--- src/rtl/risk_control_unit.sv ---
// risk_control_unit: ID-stage hazard sequencer for load-use stalls, control flushes and HALT drain
module risk_control_unit #(
  parameter int REG_ADDR_W   = 5,
  parameter int STALL_CYCLES = 1,
  parameter int DRAIN_CYCLES = 4
) (
  input  logic                  i_clk,
  input  logic                  i_reset_n,
  input  logic                  i_enable,
  input  logic [REG_ADDR_W-1:0] i_id_rs,
  input  logic [REG_ADDR_W-1:0] i_id_rt,
  input  logic                  i_id_uses_rt,
  input  logic                  i_id_halt,
  input  logic                  i_id_jump,
  input  logic                  i_ex_mem_read,
  input  logic [REG_ADDR_W-1:0] i_ex_rt,
  input  logic                  i_ex_branch_taken,
  output logic                  o_risk,
  output logic                  o_pc_write,
  output logic                  o_ifid_write,
  output logic                  o_ifid_flush,
  output logic                  o_halted,
  output logic [1:0]            o_state,
  output logic [15:0]           o_stall_count
);
  typedef enum logic [1:0] {RUN, STALL, DRAIN, HALTED} state_t;
  localparam logic [3:0] STALL_INIT = 4'(STALL_CYCLES > 1 ? STALL_CYCLES - 2 : 0);
  localparam logic [3:0] DRAIN_INIT = 4'(DRAIN_CYCLES - 1);
  state_t     state;
  logic [3:0] cnt;
  logic       hz, branch_act, stall_bubble;
  assign hz = i_ex_mem_read & (i_ex_rt != '0) &
              ((i_ex_rt == i_id_rs) | (i_id_uses_rt & (i_ex_rt == i_id_rt)));
  assign branch_act   = i_ex_branch_taken & (state == RUN | state == STALL);
  assign stall_bubble = i_enable & ~i_ex_branch_taken & ((state == RUN & hz) | state == STALL);
  assign o_state  = state;
  assign o_halted = state == HALTED;
  // Mealy pipeline controls: reset bubbles, disable freezes, otherwise by state and priority
  always_comb begin
    o_risk       = 1'b0;
    o_pc_write   = 1'b0;
    o_ifid_write = 1'b0;
    o_ifid_flush = 1'b0;
    if (!i_reset_n) o_risk = 1'b1;
    else if (i_enable) begin
      if (branch_act) {o_risk, o_pc_write, o_ifid_write, o_ifid_flush} = 4'b1111;
      else if (stall_bubble | state == DRAIN | state == HALTED) o_risk = 1'b1;
      else if (i_id_jump) {o_pc_write, o_ifid_write, o_ifid_flush} = 3'b111;
      else if (!i_id_halt) {o_pc_write, o_ifid_write} = 2'b11;
    end
  end
  // Sequencer state, countdown and saturating load-use bubble counter
  always_ff @(posedge i_clk or negedge i_reset_n) begin
    if (!i_reset_n) begin
      state         <= RUN;
      cnt           <= '0;
      o_stall_count <= '0;
    end else if (i_enable) begin
      if (stall_bubble && o_stall_count != 16'hFFFF) o_stall_count <= o_stall_count + 16'd1;
      case (state)
        RUN: begin
          if (!i_ex_branch_taken && hz && STALL_CYCLES > 1) begin
            state <= STALL;
            cnt   <= STALL_INIT;
          end else if (!i_ex_branch_taken && !hz && !i_id_jump && i_id_halt) begin
            state <= DRAIN;
            cnt   <= DRAIN_INIT;
          end
        end
        STALL: begin
          if (i_ex_branch_taken || cnt == '0) state <= RUN;
          else cnt <= cnt - 4'd1;
        end
        DRAIN: begin
          if (cnt == '0) state <= HALTED;
          else cnt <= cnt - 4'd1;
        end
        default: ;
      endcase
    end
  end
endmodule

--- config.mk ---
export PLATFORM = ihp-sg13g2
export DESIGN_NAME = risk_control_unit
export DESIGN_NICKNAME = d
export VERILOG_FILES = /design/src/rtl/risk_control_unit.sv
export SDC_FILE = /design/constraint.sdc
export NUM_CORES = 1
export LEC_CHECK = 0
export BUFFER_PORTS_ARGS = -buffer_cell sg13g2_buf_2
export CAP_MARGIN = 20
export CORE_MARGIN = 22
export CORE_UTILIZATION = 35
export DETAILED_ROUTE_END_ITERATION = 10
export SLEW_MARGIN = 20
export SYNTH_ARGS = -nofsm -noshare
export SYNTH_HDL_FRONTEND = slang
export SYNTH_SLANG_ARGS = --single-unit
--- constraint.sdc ---
create_clock -name i_clk -period 2.93 [get_ports i_clk]
set_clock_uncertainty 0.15 [all_clocks]
set_input_delay 0.4395 -clock i_clk [delete_from_list [all_inputs] [get_ports i_clk]]
set_output_delay 0.4395 -clock i_clk [all_outputs]
set_load 0.02 [all_outputs]
* After elaboration in Yosys (flattened, before gate mapping)
Cells that the tools add are included.
** Operators by class
- Multiplexer cells :: 23
- $add $sub $neg :: 2
- Bitwise logic cells :: 13
- Divide/modulo/power cells :: 0
- $lt $le $gt $ge :: 0
- $mul :: 0
- Eq/ne operators :: 11
- Shift-type cells :: 0
- Reductions and logical operators :: 15
** Operator list (number)
- 16-bit by 1-bit adder with 16-bit output (second input constant) :: 1
- 16-bit != test (second input constant) :: 1
- 1-bit 2-to-1 mux :: 15
- 4-bit 2-to-1 mux :: 3
- 4-bit case mux with 3 select lines :: 1
- 5-bit equality test :: 2
- 5-bit AND reduction :: 2
- 1-bit bitwise AND :: 7
- 2-bit 2-to-1 mux :: 3
- 2-bit by 1-bit != test with 1-bit output (second input constant) :: 3
- 2-bit case mux with 3 select lines :: 1
- 1-bit OR :: 5
- 5-bit nonzero test :: 1
- 2-bit equality test (second input constant) :: 2
- 1-bit logical AND :: 4
- 4-bit zero test :: 1
- 2-bit != test (second input constant) :: 2
- 4-bit by 1-bit subtractor with 4-bit output (second input constant) :: 1
- 1-bit zero test :: 3
- 3-bit nonzero test :: 1
- 2-bit by 1-bit equality test with 1-bit output (second input constant) :: 1
- 2-bit zero test :: 1
- 2-bit AND reduction :: 1
- 1-bit logical OR :: 1
- 1-bit inverter :: 1
** Word-level totals
- Word-level logic and storage cells :: 67
- Bits of input ports :: 23
- Output and inout port bits :: 23
- Flip-flop bits (word level) :: 22
- Bits in latches :: 0
- Memories kept :: 0
- Memory bits (read-only) :: 0
- Memory bits (writable) :: 0

* Depth between registers and ports, before layout
Gate-level depths: netlist of run 1.
- Word-level depth :: 13
- Gate-level depth with buffers :: 7
- Gate-level depth less buffers :: 6

* Worst setup path after synthesis of run 1
No wires, ideal clock.
- Path kind :: input to output
- Start :: in i_ex_rt[4]
- End :: out o_pc_write
- Arrival time :: 1.320 ns
- Stages :: 7
- Path buffers :: 1
- Data required time :: 2.341 ns
- Slack :: 1.020 ns
- Cells stage by stage :: xor2_1 nor4_2 a22oi_1 o21ai_1 o21ai_1 and2_1 buf_1
** Between the ends
- Word-level cells in the longest chain between the ends :: 13
- Elaborated cells on any way between the ends :: 16
- Classes of those cells :: 2 x eq/ne; 4 x mux; 9 x bitwise; 1 x reduce/logical
** RTL lines
- from (decl) :: RTL line 16 : input logic [REG_ADDR_W-1:0] i_ex_rt,
- 5-bit equality test :: RTL line 33 : ((i_ex_rt == i_id_rs) | (i_id_uses_rt & (i_ex_rt == i_id_rt)));
- 1-bit bitwise AND :: RTL line 33
- 1-bit OR :: RTL line 33
- 1-bit bitwise AND (*) :: RTL line 32 : assign hz = i_ex_mem_read & (i_ex_rt != '0) &
- 1-bit bitwise AND (*) :: RTL line 35 : assign stall_bubble = i_enable & ~i_ex_branch_taken & ((state == RUN & hz) | state == STALL);
- 1-bit OR (*) :: RTL line 35
- 1-bit bitwise AND (*) :: RTL line 35
- 1-bit OR (*) (2 in a row) :: RTL line 47 : else if (stall_bubble | state == DRAIN | state == HALTED) o_risk = 1'b1;
- 1-bit 2-to-1 mux (*) (4 in a row)
- to (decl) :: RTL line 19 : output logic o_pc_write,
Mark *: on every way between the ends. The rest lies on a longest branch, timed or not.

* Final worst setup path of run 1
- Start :: in i_ex_rt[4]
- End :: out o_ifid_write
** Between the ends
- Word-level cells in the longest chain between the ends :: 13
- Elaborated cells on any way between the ends :: 16
- Classes of those cells :: 2 x eq/ne; 4 x mux; 9 x bitwise; 1 x reduce/logical
** RTL lines
- 5-bit equality test :: RTL line 33
- 1-bit bitwise AND :: RTL line 33
- 1-bit OR :: RTL line 33
- 1-bit bitwise AND (*) :: RTL line 32
- 1-bit bitwise AND (*) :: RTL line 35
- 1-bit OR (*) :: RTL line 35
- 1-bit bitwise AND (*) :: RTL line 35
- 1-bit OR (*) (2 in a row) :: RTL line 47
- 1-bit 2-to-1 mux (*) :: RTL line 47
- 1-bit 2-to-1 mux (*) :: RTL line 46 : if (branch_act) {o_risk, o_pc_write, o_ifid_write, o_ifid_flush} = 4'b1111;
- 1-bit 2-to-1 mux (*) :: RTL line 45 : else if (i_enable) begin
- 1-bit 2-to-1 mux (*) :: RTL line 44 : if (!i_reset_n) o_risk = 1'b1;
- to (decl) :: RTL line 20 : output logic o_ifid_write,
Marks and branches as above.

==> flow_summary.toml, run 1 <==
[cells_and_area]
final_net_count = 218
synthToLayoutAreaGrowth_pct = 21.9
drive_gt1_frac = 0.277
num_antenna_cells = 0
seq_area_mm2 = 0.00108
multi_input_area_mm2 = 0.00116
design_area_mm2 = 0.00282
final_util = 0.438
fillers = 399

[sta]
drv_fanout = 0
finalHoldViolations = 0
holdWs_ps = 137
min_period_ps = 2020
finalSetupTns_ps = 0
tightest_slew_ps = 396
rsz0062_at_grt = "no"
setup_viol = 0
drv_slew = 0
fmax_mhz = 495
max_slew_margin = 0.842
period_share = 0.689

[setup_path]
critical_path_class = "in -> out"
cpPeakStageDelay_ps = 200
slowest_stage = "o21ai_1"
crit_path_end_kind = "output pin"
crit_buf_inv = 2
critPathArrivalTime_ps = 1430
crit_family = "compound AO/OA/AOI/OAI gates"
r2r_end = "o_stall_count[10]$_DFFE_PN0P_"
path_cells = "buf_2 -> xor2_1 -> nor4_2 -> a22oi_1 -> o21ai_1 -> o21ai_1 -> and2_1 -> buf_2"
required_ps = 2340
reg2regPathDepth = 6
regToRegSetupSlack_ps = 1220
rr_startpoint = "o_stall_count[1]$_DFFE_PN0P_"
start_kind = "input pin"
cp_max_fo = 4

[global_routing]
antenna_found_initial = 0
grt_pass1_wl_um = 7100
grt_pass1_vias = 1128
grt.overflow.total = 0
track_usage = 0.0411
grt_max_degree = 9

[placement]
port_buffers = 45
place_area_mm2 = 0.00274
dp_hpwl_um = 3840
gp_routability_congestion = 0.533

[cts]
max-clock-path-buffers = 2
clk_pin_slew_ps = 40
cts_tree = "built"
cts_resized = 0
cts_setup_buffers = 0
clk_latency_ps = 190
cts_buffers = 5
clock_sinks = 22
hold_buffers = 0
cts_root_buf = "buf_4"
cts.htree.levels = 2

[run_status]
status = "completed"

[die]
core_region_area_mm2 = 0.00644
n_tap_cell = 0
die_height_um = 125
die_area_mm2 = 0.0157
rows = 21
initial_core_util = 0.359
die_width_um = 125
io_pins = 46

[routing]
wl_metal3_um = 1830
vias = 1082
wl_metal4_um = 31
antenna_left = 0
drc_errors = 0
wl_per_cell_um = 23.6
drt_iter0_drc = 46
firstDrtPassIters = 4
wirelength_um = 4600
drt-metal2-wl_um = 2740
via_per_inst = 5.55

[synth]
synth_top_flop_cell = "dfrbpq_1"
synthCells = 141
yosys_warnings = 1
mappedNetlistArea_mm2 = 0.00231
synth-seq-area-share = 0.466
postSynthAreaPerCell_um2 = 16.4
ys_types = 28
synth-seq-cells = 22
synth_fp_nets = 164

[pwr]
vdd_ir_drop_max_uv = 1900
cellPowerDensity_mw_per_mm2 = 314
p_leak_nw = 240

[job]
max-cap-violations = 0

[worst_hold_path]
hold_end = "o_stall_count[6]$_DFFE_PN0P_"
hold_start = "o_stall_count[6]$_DFFE_PN0P_"
hold_depth = 1
hp-class = "reg -> reg"
-- report_power, final --
group          total (mW)  switching (mW)  internal [mW]
logic               0.228           0.121          0.108
registers           0.528          0.0448          0.483
clock network       0.128          0.0630         0.0648
-- cells by family after synthesis --
logic type / synth area share
simple gates: 0.248
xor+xnor: 0.157
flops: 0.466
compound gates: 0.0823
buf+inv: 0.0314
mux: 0.0157
-- routing by layer --
layer | track usage | vias to the layer above | part of all wire
Metal5 | 0 | - | 0
Metal4 | 0 | 0 | 0.0067
Metal3 | 0.0628 | 12 | 0.40
Metal2 | 0.107 | 463 | 0.59
Metal1 | - | 607 | -
-- per-stage QoR --
stage          std cells  total power [mW]  setup WS, ps
2_1_floorplan        141             0.676          1020
3_3_place_gp         188             0.761           934
3_5_place_dp         188             0.762           905
4_1_cts              195             0.890           904
5_1_grt              195             0.925           819
6_report             195             0.884           912
-- sequential cells by signal (all words and copies together), names as in the netlist --
register / count
cnt: 4
o_stall_count: 16
o_state: 2
-- cells in the final DEF (no fill, tap or decap), types with 2 or more instances in the layout --
cell,n
buf_2,45
xor2_1,14
buf_4,5
dfrbpq_1,22
nor2_2,2
xnor2_1,11
nand2b_1,3
nor2_1,8
inv_1,14
buf_1,3
a221oi_1,3
and2_1,8
nand2_1,11
nor2b_1,4
nor3_1,5
nor4_1,2
o21ai_1,9
a22oi_1,4
nand3_1,6
mux2_1,2
nand4_1,5
-- area by class of cell --
type	instances	area share
clock buffer	5	0.0257
clock inverter	2	0.00386
inverter	12	0.0232
multi-input combinational	106	0.412
sequential	22	0.382
timing repair buffer	48	0.153
-- synth_stat cells, types with 2 or more instances --
cell type  number  area (µm²)
a22oi_1         4        43.4
mux2_1          2        36.3
inv_1          12        65.3
nand2b_1        3        27.2
nand2_1        11        79.8
nand4_1         5        54.4
nor4_1          2        21.8
a221oi_1        3        43.5
nand3_1         6        54.4
and2_1          8        72.6
nor2b_1         4        36.3
nor2_1          8        58.1
xnor2_1        11         160
o21ai_1         9        81.6
nor3_1          5        45.4
dfrbpq_1       22        1080
xor2_1         14         203
nor2_2          2        21.8
-- worst max path at each step --
| stage | to | depth (start not counted) | from |
|---|---|---|---|
| after floorplan | o_pc_write | 7 | i_ex_rt[4] |
| after global placement | o_pc_write | 8 | i_ex_rt[4] |
| after detailed placement | o_ifid_write | 8 | i_ex_rt[4] |
| after CTS | o_ifid_write | 8 | i_ex_rt[4] |
| after global routing | o_risk | 8 | i_ex_rt[4] |
| final | o_ifid_write | 8 | i_ex_rt[4] |
(Power assumes the default switching activity.)
==> run 2, diff against run 1 <==
==> constraint.sdc (replaced) <==
create_clock -name i_clk -period 1.94 [get_ports i_clk]
set_clock_uncertainty 0.15 [all_clocks]
set_input_delay 0.291 -clock i_clk [delete_from_list [all_inputs] [get_ports i_clk]]
set_output_delay 0.291 -clock i_clk [all_outputs]
set_load 0.02 [all_outputs]
==> run 2 against run 1 <==
  * Via count fell by 2.2%
  * First-iteration DRC count down 22%
  * Cell area rose by 0.26%
  * Register-to-register slack got worse by 890 ps
  * Final cell count grew 0.51%
  * Non-clock buffer count is 1 higher
  * Sequential share of layout area fell by 0.098 points
  * Clock power rose by 50%
  * Die area is the same
  * Global-route usage barely moved
  * Total power increased by 51%
  * Count of clock-buffer cells in the layout did not move
  * Highest routed layer unchanged
==> flow_summary.toml, run 2 (synthesis gave the netlist of run 1 again) <==
[cts]
cts_tree = "built"
clk_pin_slew_ps = 40
cts_root_buf = "buf_4"
clk_latency_ps = 180
cts_setup_buffers = 0
cts.htree.levels = 2
max-clock-path-buffers = 2
cts_resized = 0
hold_buffers = 0
clock_sinks = 22
cts_buffers = 5

[setup_path]
cpPeakStageDelay_ps = 210
crit_buf_inv = 2
cp_max_fo = 4
required_ps = 1500
critical_path_class = "in -> out"
startpoint = "i_ex_rt[4]"
start_kind = "input pin"
path_cells = "buf_2 -> xor2_1 -> nor4_2 -> a22oi_1 -> o21ai_1 -> o21ai_1 -> and2_1 -> buf_2"
critPathArrivalTime_ps = 1280
crit_path_end_kind = "output pin"
rr_startpoint = "o_stall_count[1]$_DFFE_PN0P_"
crit_family = "compound AO/OA/AOI/OAI gates"
slowest_stage = "o21ai_1"

[cells_and_area]
largest_register_ffs = 16
final_cell_mix = "buf_2 (45), dfrbpq_1 (22), inv_1 (14), xor2_1 (14)"
num_antenna_cells = 0
multi_input_area_mm2 = 0.00116
design_area_mm2 = 0.00283
drive_gt1_frac = 0.276
final_net_count = 219
fillers = 424
seq_area_mm2 = 0.00108
synthToLayoutAreaGrowth_pct = 22.2
layout_commonest_cell = "buf_2"
top_register = "o_stall_count"

[sta]
tightest_slew_ps = 317
fmax_mhz = 580
drv_fanout = 0
min_period_ps = 1720
setup_viol = 0
period_share = 0.889
holdWs_ps = 143
drv_slew = 0
max_slew_margin = 0.874
finalHoldViolations = 0
finalSetupTns_ps = 0
rsz0062_at_grt = "no"

[die]
io_pins = 46
die_height_um = 125
n_tap_cell = 0
initial_core_util = 0.359
die_width_um = 125
core_region_area_mm2 = 0.00644
die_area_mm2 = 0.0157
rows = 21

[global_routing]
track_usage = 0.0409
busiest_layer = "Metal2"
grt_pass1_wl_um = 7160
grt.overflow.total = 0
grt_use_metal2 = 0.111
metal3_usage = 0.0596
use_metal4 = 0
antenna_found_initial = 0
grt_pass1_vias = 1105
grt_max_degree = 9

[pwr]
p_leak_nw = 233
fin_total_pwr_mw = 1.34
vdd_ir_drop_max_uv = 3900
cellPowerDensity_mw_per_mm2 = 472

[placement]
gp_routability_congestion = 0.533
dp_hpwl_um = 3950
port_buffers = 45
place_area_mm2 = 0.00274

[job]
max-cap-violations = 0

[run_status]
status = "completed"

[worst_hold_path]
hp-class = "reg -> reg"
hold_start = "o_stall_count[3]$_DFFE_PN0P_"

[routing]
wl_metal3_um = 1800
via_per_inst = 5.40
wirelength_um = 4720
drc_errors = 0
wl_metal4_um = 10
drt-metal2-wl_um = 2910
antenna_left = 0
firstDrtPassIters = 4
drt_iter0_drc = 36
wl_per_cell_um = 24.1
vias = 1058
==> run 2: routing by layer <==
layer   part of all wire  vias up
Metal5                 0        -
Metal1                 -      605
Metal4            0.0021        0
Metal3              0.38        2
Metal2              0.62      451
==> run 2: worst paths after layout <==
check / cells past startpoint / slack (ps) / end
max in group asynchronous: 3 / 990 / o_stall_count[2]$_DFFE_PN0P_
max: 8 / 220 / o_ifid_write
min in group asynchronous: 1 / 150 / o_state[1]$_DFFE_PN0P_
min: 1 / 140 / o_stall_count[3]$_DFFE_PN0P_
max reg2reg: 7 / 330 / o_stall_count[10]$_DFFE_PN0P_
min reg2reg: 1 / 140 / o_stall_count[3]$_DFFE_PN0P_
==> run 2: metrics by stage <==
step,worst slack (ps),std cells,utilization
after floorplan,327,141,-
after global placement,242,189,0.426
after detailed placement,195,189,0.426
after CTS,193,196,0.439
after global routing,66.6,196,0.439
final,215,196,0.439
==> run 2: power by group <==
group | internal (mW) | switching [mW]
clock network | 0.0979 | 0.0939
registers | 0.729 | 0.0679
logic | 0.162 | 0.184
total | 0.990 | 0.346
==> run 2: layout make-up <==
| cell class | count | area share |
|---|---|---|
| Clock buffer | 5 | 0.0257 |
| Timing Repair Buffer | 49 | 0.155 |
| Clock inverter | 2 | 0.00385 |
| Inverter | 12 | 0.0231 |
| Multi-Input combinational cell | 106 | 0.411 |
| Sequential cell | 22 | 0.381 |
==> run 3, diff against run 2 <==
--- a/config.mk
+++ b/config.mk
@@ -5,10 +5,12 @@
 export SDC_FILE = /design/constraint.sdc
 export NUM_CORES = 1
 export LEC_CHECK = 0
+export ABC_AREA = 1
 export BUFFER_PORTS_ARGS = -buffer_cell sg13g2_buf_2
 export CAP_MARGIN = 20
 export CORE_MARGIN = 22
 export CORE_UTILIZATION = 35
+export CTS_BUF_LIST = sg13g2_buf_4
 export DETAILED_ROUTE_END_ITERATION = 10
 export SLEW_MARGIN = 20
 export SYNTH_ARGS = -nofsm -noshare
==> run 3 against run 2 <==
  * Worst setup slack worse by 51 ps
  * Critical path depth up 3
  * Area after synthesis up 12%
==> flow_summary.toml, run 3 <==
[synth]
ys_top_cells_by_count = "nand2_1 (52), inv_1 (23), dfrbpq_1 (22)"
synth_top_area_frac = 0.414
yosysTopAreaCell = "dfrbpq_1"
ys_types = 23
yosys-top-cells-area = "dfrbpq_1 (41%), nand2_1 (15%), nand3_1 (7.0%)"
synth-seq-area-share = 0.414
yosys_warnings = 1
synth-seq-cells = 22
synthCells = 195
postSynthAreaPerCell_um2 = 13.3
synth_top_flop_cell = "dfrbpq_1"
mappedNetlistArea_mm2 = 0.00260
yosysMostFrequentCell = "nand2_1"
synth_fp_nets = 218

[cts]
max-clock-path-buffers = 2
clk_latency_ps = 200
cts.htree.levels = 2
cts_buffers = 5
clk_pin_slew_ps = 50
cts_root_buf = "buf_4"
clock_sinks = 22
cts_tree = "built"

[die]
initial_core_util = 0.364
n_tap_cell = 0
core_region_area_mm2 = 0.00715
rows = 22
die_height_um = 130
die_width_um = 130
io_pins = 46
die_area_mm2 = 0.0170

[pwr]
p_leak_nw = 261
cellPowerDensity_mw_per_mm2 = 346
vdd_ir_drop_max_uv = 2380
fin_total_pwr_mw = 1.09

[global_routing]
grt_max_degree = 9
track_usage = 0.0434
grt_pass1_vias = 1392
antenna_found_initial = 0
grt.overflow.total = 0
grt_pass1_wl_um = 8370

[cells_and_area]
final_net_count = 279
layout_commonest_cell = "nand2_1"
top_register = "o_stall_count"
drive_gt1_frac = 0.227
final_cell_mix = "nand2_1 (52), buf_2 (45), inv_1 (25), dfrbpq_1 (22), nand3_1 (20)"
num_antenna_cells = 0
synthToLayoutAreaGrowth_pct = 20.5
largest_register_ffs = 16

[setup_path]
rr_startpoint = "o_stall_count[0]$_DFFE_PN0P_"
critical_path_class = "reg -> reg"
endpoint = "o_stall_count[11]$_DFFE_PN0P_"
cp_max_fo = 5
slowest_stage = "dfrbpq_1"
startpoint = "o_stall_count[0]$_DFFE_PN0P_"
critPathArrivalTime_ps = 1710
r2r_end = "o_stall_count[11]$_DFFE_PN0P_"
path_cells = "nand2_2 -> nor3_2 -> nand4_1 -> nor3_2 -> nand3_1 -> nor3_2 -> nand3_1 -> buf_1 -> buf_1 -> nand3_1 -> nand2_1"
required_ps = 1880
crit_path_end_kind = "flip-flop"
start_kind = "flip-flop"
reg2regPathDepth = 11
cpPeakStageDelay_ps = 240
regToRegSetupSlack_ps = 160

[routing]
vias = 1351
firstDrtPassIters = 4
via_per_inst = 5.28
wirelength_um = 5210
drt_iter0_drc = 29
wl_per_cell_um = 20.4
antenna_left = 0
drc_errors = 0

[job]
max-cap-violations = 0

[sta]
finalHoldViolations = 0
tightest_slew_ps = 272
drv_fanout = 0
setup_viol = 0
finalSetupTns_ps = 0
min_period_ps = 1780
fin_ws_ps = 164
period_share = 0.915
drv_slew = 0
max_slew_margin = 0.892
fmax_mhz = 563

[placement]
gp_routability_congestion = 0.534
port_buffers = 45
dpl_worst_slack_ps = 115
dp_hpwl_um = 4200

[run_status]
status = "completed"

[worst_hold_path]
hp-class = "reg -> reg"
[run 3: critical path: cells and delay by family, from the launching register on]
| family | cells | cell delay [ps] |
|---|---|---|
| buffers and inverters | 2 | 220 |
| DFF | 1 | 240 |
| and+or+nand+nor | 9 | 1050 |
[run 3: area by class of cell]
cell class,count,area (µm²)
Clock buffer,5,72.6
Fill cell,459,4010
Clock inverter,2,10.9
Multi-Input combinational cell,144,1320
Inverter,24,132
Sequential cell,22,1080
Timing Repair Buffer,59,517
[run 3: stage by stage]
step                utilization  cell area, µm²  hold slack, ps  std cells
floorplan                     -            2600            97.2        195
global placement          0.424            3030             112        246
detailed placement        0.424            3030             109        246
CTS                       0.436            3110             124        253
global route              0.439            3140             143        256
finish                    0.439            3140             124        256
[run 3: routing by layer]
metal	track usage	up-vias	routed length (µm)
Metal2	0.110	584	2940
Metal1	-	758	-
Metal4	0	0	40
Metal3	0.0687	9	2230
Metal5	0	-	0
[run 3: worst min path at each step]
stage / startpoint / to / slack (ps) / cells after the start
final: cnt[3]$_DFFE_PN0P_ / cnt[3]$_DFFE_PN0P_ / 120 / 2
after global routing: cnt[3]$_DFFE_PN0P_ / cnt[3]$_DFFE_PN0P_ / 140 / 2
after CTS: cnt[3]$_DFFE_PN0P_ / cnt[3]$_DFFE_PN0P_ / 120 / 2
after detailed placement: cnt[3]$_DFFE_PN0P_ / cnt[3]$_DFFE_PN0P_ / 110 / 2
after global placement: cnt[3]$_DFFE_PN0P_ / cnt[3]$_DFFE_PN0P_ / 110 / 2
after floorplan: cnt[3]$_DFFE_PN0P_ / cnt[3]$_DFFE_PN0P_ / 100 / 2
[run 3: kinds of logic after synthesis]
family,Yosys count,synth area share
compound gates,21,0.0746
flops,22,0.414
simple gates,107,0.345
buf+inv,29,0.0767
xor+xnor,16,0.0893
[run 3: repair_timing]
action                                  in CTS  in global routing
hold buffers                                 0                  0
hold endpoints to repair                     0                  0
gates resized for setup                      0                  0
endpoints found under the setup margin       0                 11
setup buffers                                0                  3
[run 3: where the power goes]
| group | switching (mW) | internal [mW] |
|---|---|---|
| logic | 0.119 | 0.0831 |
| registers | 0.0253 | 0.657 |
| clock network | 0.104 | 0.0981 |
